This run uses the IHP SG13G2 PDK with a modified .lib file. The gates' delay, capacitance and power values were changed, so the results differ from those of the original IHP SG13G2. The other PDK files (.lef, .gds, wire RC) are unchanged.

<file path="src/rtl/tjrpu_wb_mailbox.sv">
// Wishbone slave mailbox between the management SoC and the tjrpu core.
// Two FWFT FIFOs (host-to-core, core-to-host), status, sticky error flags and a maskable IRQ.
module tjrpu_wb_mailbox #(
  parameter logic [31:0] BASE_ADDR  = 32'h3000_0000,
  parameter int unsigned DEPTH_LOG2 = 3
) (
  input  logic        wb_clk_i,
  input  logic        wb_rst_ni,
  input  logic        wbs_cyc_i,
  input  logic        wbs_stb_i,
  input  logic        wbs_we_i,
  input  logic [3:0]  wbs_sel_i,
  input  logic [31:0] wbs_adr_i,
  input  logic [31:0] wbs_dat_i,
  output logic        wbs_ack_o,
  output logic [31:0] wbs_dat_o,
  output logic [31:0] h2c_data_o,
  output logic        h2c_valid_o,
  input  logic        h2c_ready_i,
  input  logic [31:0] c2h_data_i,
  input  logic        c2h_valid_i,
  output logic        c2h_ready_o,
  output logic        irq_o
);

  localparam int unsigned DEPTH = 1 << DEPTH_LOG2;
  localparam int unsigned PW    = DEPTH_LOG2;
  localparam int unsigned CW    = DEPTH_LOG2 + 1;

  typedef enum logic [1:0] {
    REG_DATA     = 2'd0,
    REG_STATUS   = 2'd1,
    REG_IRQ_EN   = 2'd2,
    REG_IRQ_STAT = 2'd3
  } reg_e;

  logic [31:0]   h2c_mem [DEPTH];
  logic [31:0]   c2h_mem [DEPTH];
  logic [PW-1:0] h2c_wp, h2c_rp, c2h_wp, c2h_rp;
  logic [CW-1:0] h2c_cnt, c2h_cnt;
  logic [3:0]    irq_en;
  logic          ovf, unf;

  logic          req, wr, rd;
  reg_e          reg_sel;
  logic          h2c_full, h2c_empty, c2h_full, c2h_empty;
  logic          h2c_push_req, h2c_push, h2c_pop;
  logic          c2h_pop_req, c2h_pop, c2h_push;
  logic          ovf_set, unf_set, stat_wr;
  logic [3:0]    irq_stat_c;
  logic [31:0]   status_c;
  logic [31:0]   rd_data_c;
  logic          unused_adr;

  // Bus decode: one request per access, ack blocks back-to-back requests
  assign req       = wbs_cyc_i & wbs_stb_i & (wbs_adr_i[31:4] == BASE_ADDR[31:4]) & ~wbs_ack_o;
  assign wr        = req & wbs_we_i;
  assign rd        = req & ~wbs_we_i;
  assign reg_sel   = reg_e'(wbs_adr_i[3:2]);
  assign unused_adr = ^wbs_adr_i[1:0];

  assign h2c_full  = (h2c_cnt == CW'(DEPTH));
  assign h2c_empty = (h2c_cnt == '0);
  assign c2h_full  = (c2h_cnt == CW'(DEPTH));
  assign c2h_empty = (c2h_cnt == '0);

  assign h2c_valid_o = ~h2c_empty;
  assign h2c_data_o  = h2c_mem[h2c_rp];
  assign h2c_pop     = h2c_valid_o & h2c_ready_i;

  // A full FIFO still accepts a push when the other side pops in the same cycle
  assign h2c_push_req = wr & (reg_sel == REG_DATA) & (wbs_sel_i == 4'hF);
  assign h2c_push     = h2c_push_req & (~h2c_full | h2c_pop);
  assign ovf_set      = h2c_push_req & ~h2c_push;

  assign c2h_pop_req  = rd & (reg_sel == REG_DATA);
  assign c2h_pop      = c2h_pop_req & ~c2h_empty;
  assign unf_set      = c2h_pop_req & c2h_empty;
  assign c2h_ready_o  = ~c2h_full | c2h_pop;
  assign c2h_push     = c2h_valid_i & c2h_ready_o;

  assign stat_wr    = wr & (reg_sel == REG_IRQ_STAT);
  assign irq_stat_c = {unf, ovf, h2c_empty, ~c2h_empty};
  assign status_c   = {8'h00, 8'(c2h_cnt), 8'(h2c_cnt), 4'h0,
                       c2h_empty, c2h_full, h2c_empty, h2c_full};

  // Read data mux; an empty c2h pop reads as zero
  always_comb begin
    rd_data_c = '0;
    case (reg_sel)
      REG_DATA:     rd_data_c = c2h_empty ? 32'h0 : c2h_mem[c2h_rp];
      REG_STATUS:   rd_data_c = status_c;
      REG_IRQ_EN:   rd_data_c = {28'h0, irq_en};
      REG_IRQ_STAT: rd_data_c = {28'h0, irq_stat_c};
      default:      rd_data_c = '0;
    endcase
  end

  // FIFO storage carries no reset
  always_ff @(posedge wb_clk_i) begin
    if (h2c_push) h2c_mem[h2c_wp] <= wbs_dat_i;
    if (c2h_push) c2h_mem[c2h_wp] <= c2h_data_i;
  end

  always_ff @(posedge wb_clk_i or negedge wb_rst_ni) begin
    if (!wb_rst_ni) begin
      h2c_wp  <= '0;
      h2c_rp  <= '0;
      h2c_cnt <= '0;
    end else begin
      if (h2c_push) h2c_wp <= h2c_wp + PW'(1);
      if (h2c_pop)  h2c_rp <= h2c_rp + PW'(1);
      if (h2c_push && !h2c_pop)      h2c_cnt <= h2c_cnt + CW'(1);
      else if (!h2c_push && h2c_pop) h2c_cnt <= h2c_cnt - CW'(1);
    end
  end

  always_ff @(posedge wb_clk_i or negedge wb_rst_ni) begin
    if (!wb_rst_ni) begin
      c2h_wp  <= '0;
      c2h_rp  <= '0;
      c2h_cnt <= '0;
    end else begin
      if (c2h_push) c2h_wp <= c2h_wp + PW'(1);
      if (c2h_pop)  c2h_rp <= c2h_rp + PW'(1);
      if (c2h_push && !c2h_pop)      c2h_cnt <= c2h_cnt + CW'(1);
      else if (!c2h_push && c2h_pop) c2h_cnt <= c2h_cnt - CW'(1);
    end
  end

  // Bus response, control registers and interrupt; flag set beats W1C
  always_ff @(posedge wb_clk_i or negedge wb_rst_ni) begin
    if (!wb_rst_ni) begin
      wbs_ack_o <= 1'b0;
      wbs_dat_o <= '0;
      irq_en    <= '0;
      ovf       <= 1'b0;
      unf       <= 1'b0;
      irq_o     <= 1'b0;
    end else begin
      wbs_ack_o <= req;
      if (rd) wbs_dat_o <= rd_data_c;
      if (wr && reg_sel == REG_IRQ_EN && wbs_sel_i[0]) irq_en <= wbs_dat_i[3:0];
      ovf   <= ovf_set | (ovf & ~(stat_wr & wbs_dat_i[2]));
      unf   <= unf_set | (unf & ~(stat_wr & wbs_dat_i[3]));
      irq_o <= |(irq_stat_c & irq_en);
    end
  end

endmodule

</file>
<file path="config.mk">
export PLATFORM = ihp-sg13g2
export DESIGN_NAME = tjrpu_wb_mailbox
export DESIGN_NICKNAME = d
export VERILOG_FILES = /design/src/rtl/tjrpu_wb_mailbox.sv
export SDC_FILE = /design/constraint.sdc
export NUM_CORES = 1
export LEC_CHECK = 0
export ABC_CLOCK_PERIOD_IN_PS = 2700
export BUFFER_PORTS_ARGS = -buffer_cell sg13g2_buf_2
export CAP_MARGIN = 20
export CORE_MARGIN = 22
export CORE_UTILIZATION = 46
export CTS_CLUSTER_DIAMETER = 40
export CTS_CLUSTER_SIZE = 7
export DETAILED_ROUTE_END_ITERATION = 8
export LIB_FILES = /design/modified/sg13g2_stdcell_typ_1p20V_25C.lib
export PLACE_DENSITY = 0.66
export SKIP_CTS_REPAIR_TIMING = 1
export SLEW_MARGIN = 20
export SYNTH_ARGS = -nofsm -noshare
export SYNTH_HDL_FRONTEND = slang
export SYNTH_SLANG_ARGS = --single-unit
</file>
<file path="constraint.sdc">
create_clock -name wb_clk_i -period 2.7 [get_ports wb_clk_i]
set_input_delay 0.27 -clock wb_clk_i [delete_from_list [all_inputs] [get_ports wb_clk_i]]
set_output_delay 0.27 -clock wb_clk_i [all_outputs]
set_load 0.02 [all_outputs]
</file>
<file path="ihp-sg13g2_excerpts/config.mk">
# Some lines of ihp-sg13g2/config.mk
# The design's config.mk overrides what is set with ?=.
export DONT_USE_CELLS += \
sg13g2_lgcp_1 \
sg13g2_sighold \
sg13g2_slgcp_1 \
sg13g2_dfrbp_2
export IO_PLACER_V ?= Metal2
export IO_PLACER_H ?= Metal3
export CORE_MARGIN ?= 17.5
export PLACE_DENSITY ?= 0.65
export MIN_ROUTING_LAYER    ?= Metal2
export MAX_ROUTING_LAYER    ?= Metal5
</file>
<file path="ihp-sg13g2_excerpts/tech.lef">
# Some lines of ihp-sg13g2/lef/sg13g2_tech.lef
LAYER Metal1
  TYPE ROUTING ;
  DIRECTION HORIZONTAL ;
  PITCH 0.42 ;
  WIDTH 0.16 ;
END Metal1
LAYER Metal2
  TYPE ROUTING ;
  DIRECTION VERTICAL ;
  PITCH 0.48 ;
  WIDTH 0.20 ;
END Metal2
LAYER Metal3
  TYPE ROUTING ;
  DIRECTION HORIZONTAL ;
  PITCH 0.42 ;
  WIDTH 0.20 ;
END Metal3
LAYER Metal4
  TYPE ROUTING ;
  DIRECTION VERTICAL ;
  PITCH 0.48 ;
  WIDTH 0.20 ;
END Metal4
LAYER Metal5
  TYPE ROUTING ;
  DIRECTION HORIZONTAL ;
  PITCH 0.42 ;
  WIDTH 0.20 ;
END Metal5
# Some lines of ihp-sg13g2/lef/sg13g2_stdcell.lef
SITE CoreSite
  CLASS CORE ;
  SIZE 0.48 BY 3.78 ;
END CoreSite
</file>
<file path="ihp-sg13g2_excerpts/setRC.tcl">
# Some lines of ihp-sg13g2/setRC.tcl
# Resistance in kohm and capacitance in pF, per um of wire. Final timing uses extracted values instead.
set_layer_rc -layer Metal2 -resistance 2.53519E-03 -capacitance 1.69121E-04
set_layer_rc -layer Metal3 -resistance 1.54329E-03 -capacitance 1.82832E-04
set_layer_rc -layer Metal4 -resistance 6.31424E-04 -capacitance 1.66454E-04
set_layer_rc -layer Metal5 -resistance 6.84051E-04 -capacitance 8.57431E-05
set_wire_rc -signal -resistance 2.07259E-03 -capacitance 1.73072E-04
set_wire_rc -clock -resistance 2.48603E-03 -capacitance 1.44812E-04
</file>
<file path="ihp-sg13g2_excerpts/modified/cells.lib">
/* modified .lib (not the original values) */
/* An excerpt, not the whole library; the values are the modified ones that the flow read. Cells:
   for some kinds of gate, the type with the most total area after synthesis (run 1). It also covers
   part of the worst setup path after synthesis (run 1). Some of that path's arcs have their delay
   table, with only the index points near the path's slews and loads. Where several tables fit an
   arc's edges, the slowest sets its delay; tables that set no delay on this path are left out. The
   other tables are samples, cut to their first index points. Other cells, attributes and tables are
   omitted. */
/* /design/modified/sg13g2_stdcell_typ_1p20V_25C.lib (modified) */
library (sg13g2_stdcell_typ_1p20V_25C) {
  delay_model : table_lookup;
  capacitive_load_unit (1,pf);
  leakage_power_unit : "1pW";
  time_unit : "1ns";
  voltage_unit : "1V";
  nom_voltage : 1.2;
  power_lut_template (POWER_7x7ds1) {
    variable_1 : input_transition_time;
    variable_2 : total_output_net_capacitance;
  }
  lu_table_template (TIMING_DELAY_7x7ds1) {
    variable_1 : input_net_transition;
    variable_2 : total_output_net_capacitance;
  }
  power_lut_template (passive_POWER_7x1ds1) {
    variable_1 : input_transition_time;
  }
  cell (sg13g2_a21oi_1) {
    area : 9.072;
    cell_leakage_power : 152.254;
    pin (Y) {
      direction : "output";
      function : "!((A1*A2)+B1)";
      timing () {
        related_pin : "A1";
        timing_sense : negative_unate;
        timing_type : combinational;
        cell_rise (TIMING_DELAY_7x7ds1) {
          index_1 ("0.0186, 0.0966");
          index_2 ("0.001, 0.0234, 0.039");
          values ( \
            "0.0567613, 0.216231, 0.325171", \
            "0.0879038, 0.255506, 0.364959" \
          );
        }
      }
    }
    pin (A1) {
      direction : "input";
      capacitance : 0.00277281;
    }
    pin (A2) {
      direction : "input";
      capacitance : 0.00280553;
    }
    pin (B1) {
      direction : "input";
      capacitance : 0.00264803;
    }
  }
  cell (sg13g2_and2_1) {
    area : 9.072;
    cell_leakage_power : 134.858;
    pin (X) {
      direction : "output";
      function : "(A*B)";
    }
    pin (A) {
      direction : "input";
      capacitance : 0.00226288;
    }
    pin (B) {
      direction : "input";
      capacitance : 0.00225715;
    }
  }
  cell (sg13g2_and3_1) {
    area : 12.7008;
    pin (X) {
      direction : "output";
      function : "(A*B*C)";
      timing () {
        related_pin : "C";
        timing_sense : positive_unate;
        timing_type : combinational;
        cell_rise (TIMING_DELAY_7x7ds1) {
          index_1 ("0.0186, 0.0966");
          index_2 ("0.001, 0.0234");
          values ( \
            "0.163716, 0.283535", \
            "0.20988, 0.330737" \
          );
        }
      }
    }
    pin (A) {
      direction : "input";
      capacitance : 0.00225679;
    }
    pin (B) {
      direction : "input";
      capacitance : 0.00223782;
    }
    pin (C) {
      direction : "input";
      capacitance : 0.00224501;
    }
  }
  cell (sg13g2_and4_1) {
    area : 14.5152;
    pin (X) {
      direction : "output";
      function : "(A*B*C*D)";
      timing () {
        related_pin : "D";
        timing_sense : positive_unate;
        timing_type : combinational;
        cell_rise (TIMING_DELAY_7x7ds1) {
          index_1 ("0.0186, 0.0966, 0.174");
          index_2 ("0.001, 0.0234, 0.039");
          values ( \
            "0.222074, 0.353799, 0.426187", \
            "0.266514, 0.398848, 0.471034", \
            "0.299154, 0.433151, 0.505319" \
          );
        }
      }
    }
    pin (A) {
      direction : "input";
      capacitance : 0.0021091;
    }
    pin (B) {
      direction : "input";
      capacitance : 0.00222125;
    }
    pin (C) {
      direction : "input";
      capacitance : 0.00221716;
    }
    pin (D) {
      direction : "input";
      capacitance : 0.00222424;
    }
  }
  cell (sg13g2_buf_4) {
    area : 14.5152;
    pin (X) {
      direction : "output";
      function : "A";
      timing () {
        related_pin : "A";
        timing_sense : positive_unate;
        timing_type : combinational;
        cell_rise (TIMING_DELAY_7x7ds1) {
          index_1 ("0.0186, 0.0966");
          index_2 ("0.001, 0.0936, 0.156");
          values ( \
            "0.118341, 0.244608, 0.318125", \
            "0.187979, 0.316221, 0.389355" \
          );
        }
      }
    }
    pin (A) {
      direction : "input";
      capacitance : 0.00251746;
    }
  }
  cell (sg13g2_buf_8) {
    area : 23.5872;
    cell_leakage_power : 872.789;
    pin (X) {
      direction : "output";
      function : "A";
      timing () {
        related_pin : "A";
        timing_sense : positive_unate;
        timing_type : combinational;
        cell_rise (TIMING_DELAY_7x7ds1) {
          index_1 ("0.0186, 0.0966, 0.174");
          index_2 ("0.001, 0.1872");
          values ( \
            "0.0933036, 0.214947", \
            "0.156443, 0.280051", \
            "0.197521, 0.324408" \
          );
        }
      }
      internal_power () {
        related_pin : "A";
        rise_power (POWER_7x7ds1) {
          index_1 ("0.0186, 0.0966");
          index_2 ("0.001, 0.1872");
          values ( \
            "0.0221436, 0.0246761", \
            "0.0217074, 0.0234598" \
          );
        }
      }
    }
    pin (A) {
      direction : "input";
      capacitance : 0.00582473;
    }
  }
  cell (sg13g2_dfrbpq_1) {
    area : 48.9888;
    cell_leakage_power : 781.089;
    pin (Q) {
      direction : "output";
      function : "IQ";
      timing () {
        related_pin : "CLK";
        timing_sense : non_unate;
        timing_type : rising_edge;
        cell_rise (TIMING_DELAY_7x7ds1) {
          index_1 ("0.0186, 0.0966, 0.174");
          index_2 ("0.001, 0.0234, 0.039");
          values ( \
            "0.186011, 0.263652, 0.315198", \
            "0.230721, 0.309045, 0.360729", \
            "0.261267, 0.339448, 0.391118" \
          );
        }
      }
    }
    pin (CLK) {
      direction : "input";
      capacitance : 0.00202187;
      internal_power () {
        rise_power (passive_POWER_7x1ds1) {
          index_1 ("0.0186, 0.0966");
          values ( \
            "0.00684902, 0.00660951" \
          );
        }
      }
    }
    pin (D) {
      direction : "input";
      capacitance : 0.00103632;
    }
    pin (RESET_B) {
      direction : "input";
      capacitance : 0.00371326;
    }
    ff (IQ,IQN) {
      clear : "RESET_B'";
      clocked_on : "CLK";
      next_state : "D";
    }
  }
  cell (sg13g2_inv_1) {
    area : 5.4432;
    cell_leakage_power : 69.3035;
    pin (Y) {
      direction : "output";
      function : "!(A)";
      timing () {
        related_pin : "A";
        timing_sense : negative_unate;
        timing_type : combinational;
        cell_rise (TIMING_DELAY_7x7ds1) {
          index_1 ("0.0186, 0.0966, 0.174");
          index_2 ("0.001, 0.0234");
          values ( \
            "0.0337261, 0.139231", \
            "0.0653268, 0.208902", \
            "0.0811133, 0.264089" \
          );
        }
      }
    }
    pin (A) {
      direction : "input";
      capacitance : 0.00186384;
    }
  }
  cell (sg13g2_mux2_1) {
    area : 18.144;
    cell_leakage_power : 201.998;
    pin (X) {
      direction : "output";
      function : "(!S*A0)+(S*A1)";
      timing () {
        related_pin : "S";
        timing_sense : negative_unate;
        timing_type : combinational;
        when : "(A0 * !A1)";
        cell_fall (TIMING_DELAY_7x7ds1) {
          index_1 ("0.0186, 0.0966, 0.174");
          index_2 ("0.001, 0.0234");
          values ( \
            "0.178803, 0.264042", \
            "0.22187, 0.307016", \
            "0.249313, 0.334307" \
          );
        }
      }
      internal_power () {
        related_pin : "S";
        rise_power (POWER_7x7ds1) {
          index_1 ("0.0186, 0.0966");
          index_2 ("0.001, 0.0234");
          values ( \
            "0.0056276, 0.00586357", \
            "0.00557097, 0.00579497" \
          );
        }
      }
    }
    pin (A0) {
      direction : "input";
      capacitance : 0.00272494;
    }
    pin (A1) {
      direction : "input";
      capacitance : 0.00282692;
    }
    pin (S) {
      direction : "input";
      capacitance : 0.0049493;
    }
  }
  cell (sg13g2_nand2_1) {
    area : 7.2576;
    cell_leakage_power : 79.6207;
    pin (Y) {
      direction : "output";
      function : "!(A*B)";
    }
    pin (A) {
      direction : "input";
      capacitance : 0.00196243;
    }
    pin (B) {
      direction : "input";
      capacitance : 0.00202512;
    }
  }
  cell (sg13g2_nand4_1) {
    area : 10.8864;
    pin (Y) {
      direction : "output";
      function : "!(A*B*C*D)";
      timing () {
        related_pin : "D";
        timing_sense : negative_unate;
        timing_type : combinational;
        cell_fall (TIMING_DELAY_7x7ds1) {
          index_1 ("0.0186, 0.0966, 0.174");
          index_2 ("0.001, 0.0234");
          values ( \
            "0.137707, 0.433077", \
            "0.180598, 0.481375", \
            "0.20999, 0.520304" \
          );
        }
      }
    }
    pin (A) {
      direction : "input";
      capacitance : 0.0019523;
    }
    pin (B) {
      direction : "input";
      capacitance : 0.00204703;
    }
    pin (C) {
      direction : "input";
      capacitance : 0.00205977;
    }
    pin (D) {
      direction : "input";
      capacitance : 0.00203955;
    }
  }
  cell (sg13g2_nor2_1) {
    area : 7.2576;
    pin (Y) {
      direction : "output";
      function : "!(A+B)";
      timing () {
        related_pin : "B";
        timing_sense : negative_unate;
        timing_type : combinational;
        cell_rise (TIMING_DELAY_7x7ds1) {
          index_1 ("0.0186, 0.0966, 0.174");
          index_2 ("0.001, 0.0234");
          values ( \
            "0.0357981, 0.169563", \
            "0.0589015, 0.20522", \
            "0.0713809, 0.238813" \
          );
        }
      }
    }
    pin (A) {
      direction : "input";
      capacitance : 0.00276702;
    }
    pin (B) {
      direction : "input";
      capacitance : 0.00265634;
    }
  }
  cell (sg13g2_nor2b_1) {
    area : 9.072;
    cell_leakage_power : 132.863;
    pin (Y) {
      direction : "output";
      function : "!(A+!B_N)";
    }
    pin (A) {
      direction : "input";
      capacitance : 0.00266037;
    }
    pin (B_N) {
      direction : "input";
      capacitance : 0.002062;
    }
  }
  cell (sg13g2_o21ai_1) {
    area : 9.072;
    cell_leakage_power : 157.034;
    pin (Y) {
      direction : "output";
      function : "!((A1+A2)*B1)";
      timing () {
        related_pin : "A1";
        timing_sense : negative_unate;
        timing_type : combinational;
        cell_rise (TIMING_DELAY_7x7ds1) {
          index_1 ("0.0186, 0.0966");
          index_2 ("0.001, 0.0234, 0.039");
          values ( \
            "0.0668415, 0.223627, 0.330984", \
            "0.0953483, 0.256032, 0.363672" \
          );
        }
      }
    }
    pin (A1) {
      direction : "input";
      capacitance : 0.00279839;
    }
    pin (A2) {
      direction : "input";
      capacitance : 0.0027727;
    }
    pin (B1) {
      direction : "input";
      capacitance : 0.00266399;
    }
  }
  cell (sg13g2_or4_1) {
    area : 14.5152;
    cell_leakage_power : 132.797;
    pin (X) {
      direction : "output";
      function : "(A+B+C+D)";
      timing () {
        related_pin : "A";
        timing_sense : positive_unate;
        timing_type : combinational;
        cell_rise (TIMING_DELAY_7x7ds1) {
          index_1 ("0.0186, 0.0966, 0.174");
          index_2 ("0.001, 0.0234, 0.039");
          values ( \
            "0.0830865, 0.168745, 0.223092", \
            "0.136075, 0.221545, 0.275911", \
            "0.172691, 0.25968, 0.313848" \
          );
        }
      }
    }
    pin (A) {
      direction : "input";
      capacitance : 0.0024067;
    }
    pin (B) {
      direction : "input";
      capacitance : 0.00232235;
    }
    pin (C) {
      direction : "input";
      capacitance : 0.00229188;
    }
    pin (D) {
      direction : "input";
      capacitance : 0.00221553;
    }
  }
  cell (sg13g2_tiehi) {
    area : 7.2576;
    cell_leakage_power : 76.6473;
    pin (L_HI) {
      direction : "output";
      function : "1";
    }
  }
  cell (sg13g2_xnor2_1) {
    area : 14.5152;
    cell_leakage_power : 301.889;
    pin (Y) {
      direction : "output";
      function : "!(A^B)";
      timing () {
        related_pin : "A";
        timing_sense : non_unate;
        timing_type : combinational;
        cell_rise (TIMING_DELAY_7x7ds1) {
          index_1 ("0.0186, 0.0966");
          index_2 ("0.001, 0.0234");
          values ( \
            "0.0962811, 0.329955", \
            "0.14503, 0.386892" \
          );
        }
      }
    }
    pin (A) {
      direction : "input";
      capacitance : 0.00365416;
    }
    pin (B) {
      direction : "input";
      capacitance : 0.0033074;
    }
  }
}
</file>
# results with the modified .lib
## The excerpt's cells in the synthesized netlist (run 1)

Cells by type:

| cell type | count | area of all instances (µm²) |
|---|---|---|
| dfrbpq_1 | 572 | 28021.6 |
| mux2_1 | 559 | 10142.5 |
| buf_8 | 42 | 990.7 |
| o21ai_1 | 45 | 408.2 |
| nand2_1 | 51 | 370.1 |
| buf_4 | 25 | 362.9 |
| a21oi_1 | 29 | 263.1 |
| nor2b_1 | 25 | 226.8 |
| xnor2_1 | 13 | 188.7 |
| nand4_1 | 16 | 174.2 |
| nor2_1 | 22 | 159.7 |
| and2_1 | 8 | 72.6 |
| inv_1 | 9 | 49.0 |
| and4_1 | 2 | 29.0 |
| or4_1 | 2 | 29.0 |
| and3_1 | 2 | 25.4 |
| tiehi | 1 | 7.3 |
| other types (20) | 348 | 7222.7 |
| all cells | 1771 | 48743.5 |

## Worst setup path after synthesis (run 1), arc by arc

No wires, ideal clock.

| launch | value |
|---|---|
| path kind | in2reg |
| arrival at the input port | 0.2700 ns |

Arcs:

| cell type | arc | edge in and out | slew at the input (ns) | fanout | load (pF) | arc delay (ns) | arrival at the output (ns) |
|---|---|---|---|---|---|---|---|
| and4_1 | D -> X | rise -> rise | 0.0000 | 2 | 0.0044 | 0.2315 | 0.5015 |
| and3_1 | C -> X | rise -> rise | 0.0699 | 1 | 0.0059 | 0.2205 | 0.7220 |
| buf_8 | A -> X | rise -> rise | 0.0704 | 5 | 0.0115 | 0.1422 | 0.8641 |
| and2_1 | A -> X | rise -> rise | 0.0365 | 1 | 0.0026 | 0.1251 | 0.9893 |
| buf_4 | A -> X | rise -> rise | 0.0408 | 4 | 0.0085 | 0.1485 | 1.1377 |
| nand4_1 | D -> Y | rise -> fall | 0.0454 | 1 | 0.0015 | 0.1593 | 1.2971 |
| buf_1 | A -> X | fall -> fall | 0.1338 | 3 | 0.0077 | 0.1875 | 1.4846 |
| nor2_1 | B -> Y | fall -> rise | 0.0625 | 1 | 0.0059 | 0.0797 | 1.5643 |
| buf_8 | A -> X | rise -> rise | 0.0817 | 5 | 0.0278 | 0.1621 | 1.7264 |
| buf_8 | A -> X | rise -> rise | 0.0502 | 10 | 0.0500 | 0.1511 | 1.8775 |
| mux2_1 | S -> X | rise -> fall | 0.0656 | 1 | 0.0010 | 0.2049 | 2.0824 |

| at the end point | value |
|---|---|
| arrival | 2.0824 ns |
| required time | 2.5499 ns |
| slack | 0.4676 ns |

# results with the modified .lib
==> results_dict.tcl, run 1 <==
set metrics [dict create \
    outcome "complete, but fails checks" \
    violations "max-fanout violations" \
    areaGrowthSynthToFinish_pct 31.17 \
    period_share_pct 94.63 \
    yosysWarnings 1 \
    worstSetupStartpointType "input pin" \
    ys_types 37 \
    clockBufferDepth 4 \
    cp-end-kind "flip-flop" \
    irDropWorstVdd_mv 27.42 \
    netSwitchingFraction_pct 22.68 \
    relSlewSlack_pct 75.41 \
    dr.pass1.iters 4 \
    cp.required_ns 3.21 \
    grt-ovfl-total 0 \
    maxSlewViolCount 0 \
    wire_per_inst_um 30.97 \
    htreeDepth 5 \
    die-area_um2 136500 \
    nFillCells 4765 \
    metal4_length_um 660 \
    p_switching_w 0.004968 \
    ys_seq_area_share_pct 57.49 \
    crit_slowest_cell "dlygate4sd3_1" \
    dp_slack_ns -0.7044 \
    grt_pass1_wl_um 132700 \
    drv_fanout 1 \
    num_io_pins 175 \
    synthesis.instances 1771 \
    hp-class "input pin to flip-flop" \
    grt_usage_pct 8.325 \
    cts.sinks 572 \
    yosysTopAreaCellShare_pct 57.49 \
    critPathArrivalTime_ns 3.06 \
    detail-route-antenna-nets 0 \
    hold_viol 0 \
    clkPwrFrac_pct 41.0 \
    core-area_um2 104600 \
    yosysTopAreaCell "dfrbpq_1" \
    worstSetupPathType "input pin to flip-flop" \
    p_comb_share_pct 15.6 \
    ctsRootBufferMaster "buf_16" \
    drt_iter0_markers 439 \
    tritoncts "built" \
    io_buffers 172 \
    leakage_nw 4065 \
    gp_congestion 0.5479 \
    die_w_um 369.5 \
    timing.fmax_mhz 391.4 \
    cpPeakStageDelay_ns 0.65 \
    crit_path_cell_trace "dlygate4sd3_1 -> buf_2 -> inv_2 -> nand3_1 -> and2_1 -> buf_1 -> nand4_1 -> buf_1 -> buf_4 -> buf_1 -> mux2_1" \
    syn_avg_cell_area_um2 27.52 \
    p_per_area_nw_per_um2 342.5 \
    antenna_cells 0 \
    grt_max_degree 17 \
    metal3_length_um 40620 \
    p_int_w 0.01693 \
    viasPerCell 5.655 \
    grt_pass1_vias 17752 \
    worst_slack_ns 0.1451 \
    period_needed_ns 2.555 \
    synth_common_cells "dfrbpq_1 (572), mux2_1 (559), mux4_1 (128)" \
    pwr-share-seq_pct 43.4 \
    die_h_um 369.5 \
    synth_flop_cell "dfrbpq_1" \
    path_clk_slew_ns 0.03 \
    drv_cap 0 \
    grt_antenna_before_repair 0 \
    worstMarginPinSlew_ns 0.6165 \
    synth_area_um2 48740 \
    cpMostUsedCell "buf_1" \
    initial_core_util_pct 46.62 \
    wirelength_um 87610 \
    rows 85 \
    insertion_delay_ns 0.66 \
    drive_above_1_share_pct 19.65 \
    skew_ns 0.01303 \
    cts_buffers 163 \
    worst_hold_slack_ns 0.1332 \
    wl_metal2_um 46320 \
    setup_viol 0 \
    yosysMostFrequentCell "dfrbpq_1" \
    num_vias 15999 \
    tapCellCount 0 \
    fin_nets 2854 \
    synth_area_leaders "dfrbpq_1 (57%), mux2_1 (21%), mux4_1 (10%)" \
    ys_ff_latch 572 \
    hpwl_um 64280 \
    crit_path_max_fanout 6 \
    drcViolationCount 0 \
]
[state kept, by name, indices dropped and copies added (netlist names)]
name / count
h2c_rp: 3
wbs_dat_o: 32
h2c_mem: 256
wbs_ack_o: 1
unf: 1
c2h_cnt: 4
c2h_mem: 256
ovf: 1
irq_en: 4
c2h_rp: 3
c2h_wp: 3
h2c_wp: 3
h2c_cnt: 4
irq_o: 1
[power by group through the flow]
stage | clock network (W) | logic [W] | registers (W)
2_1_floorplan | 0 | 0.00275 | 0.00925
3_3_place_gp | 0 | 0.00321 | 0.00951
3_5_place_dp | 0 | 0.00326 | 0.00959
4_1_cts | 0.00906 | 0.00331 | 0.00952
5_1_grt | 0.00946 | 0.00373 | 0.00966
6_report | 0.00898 | 0.00342 | 0.00950
[through the flow]
step	util, %	setup TNS, ns	instance area (um^2)	cells	power (W)
after global placement	50.81	-107.10	53130	2489	0.01272
final	61.15	0	63940	2829	0.02190
after global routing	61.15	-2.541	63940	2829	0.02285
after floorplan	-	0	52450	2282	0.01200
after detailed placement	50.81	-130.50	53130	2489	0.01285
after CTS	59.41	-23.24	62120	2736	0.02189
[cell families after synthesis]
kind of cell | Yosys count | share of synthesized area, %
mux | 687 | 30.81
flops | 572 | 57.49
buf+inv | 236 | 6.190
simple gates | 167 | 3.186
compound gates | 93 | 1.860
xor+xnor | 15 | 0.4467
other cells | 1 | 0.01489
[cell usage in the layout (no fill, tap or decap), types with 4 or more instances in the layout]
| cell type | n |
|---|---|
| a21oi_1 | 29 |
| a221oi_1 | 6 |
| a22oi_1 | 10 |
| and2_1 | 8 |
| buf_1 | 152 |
| buf_16 | 182 |
| buf_2 | 251 |
| buf_4 | 33 |
| buf_8 | 35 |
| dfrbpq_1 | 570 |
| dlygate4sd3_1 | 67 |
| inv_1 | 25 |
| inv_2 | 28 |
| inv_4 | 10 |
| mux2_1 | 559 |
| mux4_1 | 128 |
| nand2_1 | 49 |
| nand3_1 | 15 |
| nand4_1 | 16 |
| nor2_1 | 21 |
| nor2b_1 | 25 |
| nor3_1 | 4 |
| nor4_1 | 6 |
| nor4_2 | 6 |
| o21ai_1 | 45 |
| tiehi | 512 |
| xnor2_1 | 13 |
[cell type report]
| cell class | count | area, um^2 | share of cell area (%) |
|---|---|---|---|
| timing repair buffer | 522 | 5401 | 8.448 |
| clock buffer | 198 | 8633 | 13.50 |
| tie | 512 | 3716 | 5.812 |
| sequential | 572 | 28030 | 43.83 |
| clock inverter | 49 | 359.3 | 0.5619 |
| inverter | 14 | 88.91 | 0.1390 |
| multi-input combinational | 962 | 17720 | 27.71 |
[final timing paths]
check	from	to	slack [ns]	cells after the start
worst max-delay path	h2c_ready_i	h2c_mem[6][23]	0.15	11
worst min-delay path	wbs_we_i	c2h_cnt[0]	0.13	4
worst max register to register	wbs_ack_o	h2c_mem[6][23]	0.21	11
worst min register to register	wbs_dat_o[3]	wbs_dat_o[3]	0.34	2
max in group asynchronous	wb_rst_ni	wbs_dat_o[9]	1.05	5
min in group asynchronous	wb_rst_ni	wbs_dat_o[22]	0.65	2
[worst max-delay path, delay by kind of cell]
family                 cells  cell delay (ns)
buffers and inverters      7             1.90
muxes                      1             0.27
and+or+nand+nor            3             0.61
[metal layers]
metal	up-vias	track usage [%]	part of all wire, %
Metal5	-	0	0
Metal1	8557	-	-
Metal4	0	0	0.75
Metal2	7326	19.46	53
Metal3	116	14.30	46
No activity file was read; power rests on OpenSTA's default activity.
==> inputs of run 2 (changes only) <==
--- a/config.mk
+++ b/config.mk
@@ -5,6 +5,7 @@
 export SDC_FILE = /design/constraint.sdc
 export NUM_CORES = 1
 export LEC_CHECK = 0
+export ABC_AREA = 1
 export ABC_CLOCK_PERIOD_IN_PS = 2700
 export BUFFER_PORTS_ARGS = -buffer_cell sg13g2_buf_2
 export CAP_MARGIN = 20
# results with the modified .lib
==> run 2 against run 1 <==
  * The flow still finishes with violations (max-fanout violations)
  * Die area grew 4.1%
  * First-iteration DRC count grew 130%
  * Hold slack lost 0.10 ns
  * Critical path depth shrank 3
  * Cell area grew 2.8%
  * Via count grew 39%
  * Routed wire length grew 18%
  * Largest cell class unchanged
  * Largest power group unchanged
==> results_dict.tcl, run 2 <==
set metrics [dict create \
    relSlewSlack_pct 81.03 \
    num_vias 22231 \
    cp-end-kind "output port" \
    grt_usage_pct 9.322 \
    timing.fmax_mhz 401.3 \
    io_buffers 172 \
    grt_setup_unrepaired "yes" \
    dp_cells 3735 \
    synth_area_leaders "dfrbpq_1 (55%), o21ai_1 (5.8%), a21oi_1 (5.7%)" \
    leakage_nw 4269 \
    grt-ovfl-total 0 \
    worst-r2r-setup-slack_ns 0.26 \
    gp_congestion 0.5101 \
    final_common_cell "dfrbpq_1" \
    worstMarginPinSlew_ns 0.4756 \
    clockBufferDepth 4 \
    setup_viol 0 \
    die-area_um2 142200 \
    p_per_area_nw_per_um2 340.4 \
    insertion_delay_ns 0.66 \
    p_int_w 0.01617 \
    initial_core_util_pct 46.66 \
    yosysTopAreaCellShare_pct 54.90 \
    wire_per_inst_um 25.44 \
    drt_iter0_markers 1021 \
    drcViolationCount 0 \
    fin_cells 4063 \
    clkPwrFrac_pct 39.1 \
    synth_flop_cell "dfrbpq_1" \
    top_regs "c2h_mem x256, h2c_mem x256, wbs_dat_o x32" \
    tritoncts "built" \
    dr.pass1.iters 5 \
    whs_path_depth 4 \
    netSwitchingFraction_pct 27.72 \
    p_comb_share_pct 19.9 \
    yosysWarnings 1 \
    path_clk_slew_ns 0.03 \
    skew_ns 0.01602 \
    final_cell_mix "dfrbpq_1 (571), tiehi (512), inv_1 (371), nor2_1 (344), o21ai_1 (329)" \
    fin_nets 4095 \
    grt_max_degree 17 \
    synthesis.instances 2987 \
    ys_types 37 \
    viasPerCell 5.472 \
    drv_fanout 1 \
    cp.required_ns 2.43 \
    synth_common_cells "dfrbpq_1 (572), inv_1 (348), nor2_1 (346)" \
    regToRegEndpoint "h2c_mem[7][11]" \
    synth_area_um2 51040 \
    violations "max-fanout violations" \
    yosysTopAreaCell "dfrbpq_1" \
    cts.sinks 572 \
    grt_antenna_before_repair 0 \
    detail-route-antenna-nets 0 \
    drv_cap 0 \
    worstSetupPathType "flip-flop to output port" \
    core-area_um2 109400 \
    htreeDepth 5 \
    hp-class "input pin to flip-flop" \
    hold_end "unf" \
    ys_ff_latch 572 \
    rr_worst_depth 13 \
    p_switching_w 0.006203 \
    design_power_total_w 0.02238 \
    ys_seq_area_share_pct 54.90 \
    outcome "complete, but fails checks" \
    irDropWorstVdd_mv 12.98 \
    tapCellCount 0 \
    hold_viol 0 \
    r2r-start "wbs_ack_o" \
    pwr-share-seq_pct 41.0 \
    drive_above_1_share_pct 15.53 \
    ctsRootBufferMaster "buf_16" \
    syn_avg_cell_area_um2 17.09 \
    maxSlewViolCount 0 \
    period_share_pct 92.29 \
    grt_pass1_vias 22517 \
    wirelength_um 103400 \
    worstSetupStartpointType "flip-flop" \
    grt_pass1_wl_um 156800 \
    hpwl_um 77320 \
    die_h_um 377.1 \
    die_w_um 377.1 \
    yosysMostFrequentCell "dfrbpq_1" \
    period_needed_ns 2.492 \
    crit_path_max_fanout 8 \
    critPathArrivalTime_ns 2.22 \
    antenna_cells 0 \
    min_from "wbs_we_i" \
    num_io_pins 175 \
    areaGrowthSynthToFinish_pct 28.80 \
    cts_buffers 167 \
    rows 87 \
]
-- run 2: cell types whose count changed in the layout (fill, tap and decap cells not counted), sizes merged, moves of 25 or more --
cell    previous run  this run
mux2             559        97
inv               63       415
nor2              22       367
a21oi             30       321
o21ai             45       329
nand2             51       279
mux4             128         0
a21o               2        91
a221oi             6        93
buf              653       724
a22oi             10        58
nor3               6        31
-- run 2: cell type report --
| cell class | count | area, um^2 |
|---|---|---|
| inverters | 359 | 2018 |
| flip-flops and latches | 572 | 28020 |
| fillers | 5519 | 43650 |
| repair buffers | 603 | 6096 |
| multi-input cells | 1773 | 17200 |
| clock buffers | 188 | 8310 |
| clock inverters | 56 | 375.6 |
| tie cells | 512 | 3716 |
-- run 2: logic make-up after synthesis --
| group | Yosys count | share of synthesized area, % |
|---|---|---|
| other | 1 | 0.01422 |
| and+or+nand+nor | 770 | 12.12 |
| AOI/OAI and AO/OA | 892 | 17.70 |
| buffers and inverters | 641 | 11.42 |
| xor gates and xnor gates | 14 | 0.3982 |
| muxes | 97 | 3.448 |
| DFF | 572 | 54.90 |
-- run 2: power by group through the flow --
stage | registers [W] | clock network (W) | logic, W
2_1_floorplan | 0.00901 | 0 | 0.00280
3_3_place_gp | 0.00921 | 0 | 0.00391
3_5_place_dp | 0.00924 | 0 | 0.00401
4_1_cts | 0.00918 | 0.00881 | 0.00407
5_1_grt | 0.00931 | 0.00920 | 0.00507
6_report | 0.00918 | 0.00876 | 0.00444
-- run 2: worst max path at each step --
stage                           to  slack, ns  cells after the start     startpoint
CTS                 h2c_data_o[17]      -0.68                      8      h2c_rp[0]
floorplan            h2c_mem[2][3]       0.80                     14  wbs_adr_i[10]
global route         h2c_mem[3][0]      -0.05                     14      wbs_ack_o
detailed placement  h2c_mem[7][26]       -0.1                     15  wbs_adr_i[10]
finish              h2c_data_o[13]       0.21                      8      h2c_rp[0]
global placement    h2c_mem[7][28]      -0.03                     15  wbs_adr_i[10]
-- run 2: worst max-delay path, cell delays in order, from the launching register on --
cell	delay, ns
dfrbpq_2	0.25
inv_1	0.10
nor2_2	0.10
buf_2	0.19
buf_4	0.23
a21o_1	0.15
a221oi_1	0.05
a21oi_1	0.26
buf_8	0.25
-- run 2: layer usage --
layer	up-vias	GRT usage (%)	wire, um	share of wire (%)
Metal2	9928	22.82	54950	53
Metal4	2	0.1690	2777	2.7
Metal5	-	0	22	0.021
Metal1	11918	-	-	-
Metal3	383	15.07	45640	44
-- run 2: through the flow --
step	TNS (ns)	area (um^2)	util [%]	hold slack, ns	setup slack [ns]
after floorplan	0	54750	-	0.3140	0.8027
after global placement	-0.2606	55180	50.44	0.3326	-0.03252
after detailed placement	-1.097	55180	50.44	0.3370	-0.09954
after CTS	-13.88	63860	58.38	-0.2128	-0.6788
after global routing	-0.2663	65740	60.09	0.008738	-0.05122
final	0	65740	60.09	0.03018	0.2081
==> inputs of run 3 (changes only) <==
--- a/config.mk
+++ b/config.mk
@@ -14,6 +14,7 @@
 export CTS_CLUSTER_DIAMETER = 40
 export CTS_CLUSTER_SIZE = 7
 export DETAILED_ROUTE_END_ITERATION = 8
+export GPL_TIMING_DRIVEN = 0
 export LIB_FILES = /design/modified/sg13g2_stdcell_typ_1p20V_25C.lib
 export PLACE_DENSITY = 0.66
 export SKIP_CTS_REPAIR_TIMING = 1
# results with the modified .lib
==> run 3 against run 2 <==
  * The run ends with max-fanout violations, negative setup slack unresolved
  * Sequential cell count stayed put
  * Register-to-register slack worse by 0.20 ns
  * Worst setup slack got worse by 0.25 ns
  * Sequential share of layout area fell by 2.7 points
  * Maximum frequency down 9.3%
  * Clock power increased by 2%
  * Die area stayed put
==> results_dict.tcl, run 3 (synthesized netlist as in run 2, its figures left out) <==
set metrics [dict create \
    outcome "complete, but fails checks" \
    violations "max-fanout violations, negative setup slack" \
    top_regs "c2h_mem x256, h2c_mem x256, wbs_dat_o x32" \
    maxSlewViolCount 0 \
    hold_viol 0 \
    dp_slack_ns -1.488 \
    period_needed_ns 2.746 \
    worstSetupPathType "input pin to flip-flop" \
    grt_pass1_vias 24189 \
    die_h_um 377.1 \
    grt_setup_unrepaired "yes" \
    hpwl_um 111900 \
    cp-end-kind "flip-flop" \
    grt_usage_pct 13.28 \
    core-area_um2 109400 \
    die_w_um 377.1 \
    critPathBufInv 9 \
    grt_antenna_before_repair 0 \
    io_buffers 107 \
    crit_path_cell_trace "dlygate4sd3_1 -> buf_2 -> nor2_2 -> inv_1 -> nor2_1 -> nand2_2 -> nor2_2 -> inv_4 -> nor4_2 -> buf_8 -> buf_8 -> buf_8 -> buf_4 -> a21oi_1 -> inv_1" \
    path_clk_slew_ns 0.04 \
    crit_path_max_fanout 8 \
    fin_nets 4166 \
    num_vias 25061 \
    netSwitchingFraction_pct 30.52 \
    cpPeakStageDelay_ns 0.60 \
    grt_max_degree 17 \
    die-area_um2 142200 \
    insertion_delay_ns 0.66 \
    pwr-share-seq_pct 37.3 \
    cts_buffers 167 \
    ctsRootBufferMaster "buf_16" \
    crit_slowest_cell "dlygate4sd3_1" \
    fin_util_pct 64.17 \
    worstSetupStartpointType "input pin" \
    p_comb_share_pct 26.2 \
    antenna_cells 0 \
    drive_above_1_share_pct 19.07 \
    timing.fmax_mhz 364.2 \
    areaGrowthSynthToFinish_pct 37.53 \
    relSlewSlack_pct 74.50 \
    drv_fanout 1 \
    drt_iter0_markers 1969 \
    p_per_area_nw_per_um2 348.8 \
    crit_family "buffers and inverters" \
    wire_per_inst_um 36.57 \
    setup_viol 10 \
    rows 87 \
    tapCellCount 0 \
    dr.pass1.iters 5 \
    worst_hold_slack_ns 0.04765 \
    clockBufferDepth 4 \
    final_common_cell "dfrbpq_1" \
    num_io_pins 175 \
    tritoncts "built" \
    irDropWorstVdd_mv 9.170 \
    grt-ovfl-total 0 \
    htreeDepth 5 \
    initial_core_util_pct 46.66 \
    nFillCells 5121 \
    cpMostUsedCell "buf_8" \
    leakage_nw 4107 \
    period_share_pct 101.7 \
    wirelength_um 151300 \
    fin_cells 4137 \
    critPathArrivalTime_ns 3.24 \
    tns_ns -0.2237 \
    worst_slack_ns -0.04591 \
    worstMarginPinSlew_ns 0.6394 \
    p_switching_w 0.007471 \
    dp_cells 3801 \
    final_cell_mix "dfrbpq_1 (570), tiehi (512), inv_1 (370), nor2_1 (342), o21ai_1 (329)" \
    clkPwrFrac_pct 36.4 \
    skew_ns 0.02045 \
    p_int_w 0.01701 \
    drv_cap 0 \
    grt_pass1_wl_um 206300 \
    hp-class "input pin to flip-flop" \
    detail-route-antenna-nets 0 \
    gp_congestion 0.5081 \
    cts.sinks 572 \
    cp.required_ns 3.19 \
    viasPerCell 6.058 \
    drcViolationCount 0 \
]
-- run 3: cell types whose count changed in the layout (fill, tap and decap cells not counted), sizes merged --
cell | before | now
buf | 724 | 803
inv | 415 | 414
dlygate4sd3 | 67 | 63
-- run 3: cell type report --
class / count / area (um^2) / share of cell area, %
Inverter: 359 / 2016 / 2.872
Clock inverter: 55 / 357.4 / 0.5092
Tie cell: 512 / 3716 / 5.294
Timing Repair Buffer: 396 / 5870 / 8.362
Multi-Input combinational cell: 1773 / 17330 / 24.68
Clock buffer: 192 / 8383 / 11.94
Sequential cell: 572 / 28030 / 39.93
Buffer: 278 / 4502 / 6.413
-- run 3: worst paths after layout --
| check | from | to | slack, ns | cells after the start |
|---|---|---|---|---|
| min | wbs_dat_i[1] | irq_en[1] | 0.05 | 3 |
| min in group asynchronous | wb_rst_ni | wbs_dat_o[7] | 0.54 | 2 |
| max in group asynchronous | wb_rst_ni | wbs_dat_o[2] | 0.45 | 6 |
| max reg2reg | c2h_rp[0] | wbs_dat_o[21] | 0.06 | 9 |
| max | wbs_adr_i[2] | h2c_mem[7][29] | -0.05 | 15 |
| min reg2reg | c2h_mem[0][8] | c2h_mem[0][8] | 0.35 | 2 |
-- run 3: worst register-to-register path, delay by kind of cell (launching register included) --
| kind | cells | stage delay [ns] |
|---|---|---|
| compound gates | 2 | 0.34 |
| buf+inv | 5 | 1.58 |
| flops | 1 | 0.21 |
| mux | 1 | 0.27 |
| simple gates | 1 | 0.11 |
-- run 3: stage by stage --
stage | total power, W | cell area [um^2]
after floorplan | 0.01181 | 54750
after global placement | 0.01384 | 55720
after detailed placement | 0.01423 | 57140
after CTS | 0.02307 | 65880
after global routing | 0.02548 | 70190
final | 0.02448 | 70190
-- run 3: power groups by stage --
stage | Combinational (W) | Sequential [W] | Clock (W)
finish | 0.00642 | 0.00914 | 0.00892
global route | 0.00699 | 0.00925 | 0.00924
CTS | 0.00512 | 0.00911 | 0.00884
detailed placement | 0.00505 | 0.00918 | 0
global placement | 0.00470 | 0.00913 | 0
floorplan | 0.00280 | 0.00901 | 0
-- run 3: layer usage --
layer | track usage [%] | up-vias | routed length [um]
Metal5 | 0.06446 | - | 627
Metal4 | 0.9311 | 45 | 11760
Metal3 | 21.60 | 1171 | 66650
Metal2 | 31.57 | 11784 | 72260
Metal1 | - | 12061 | -
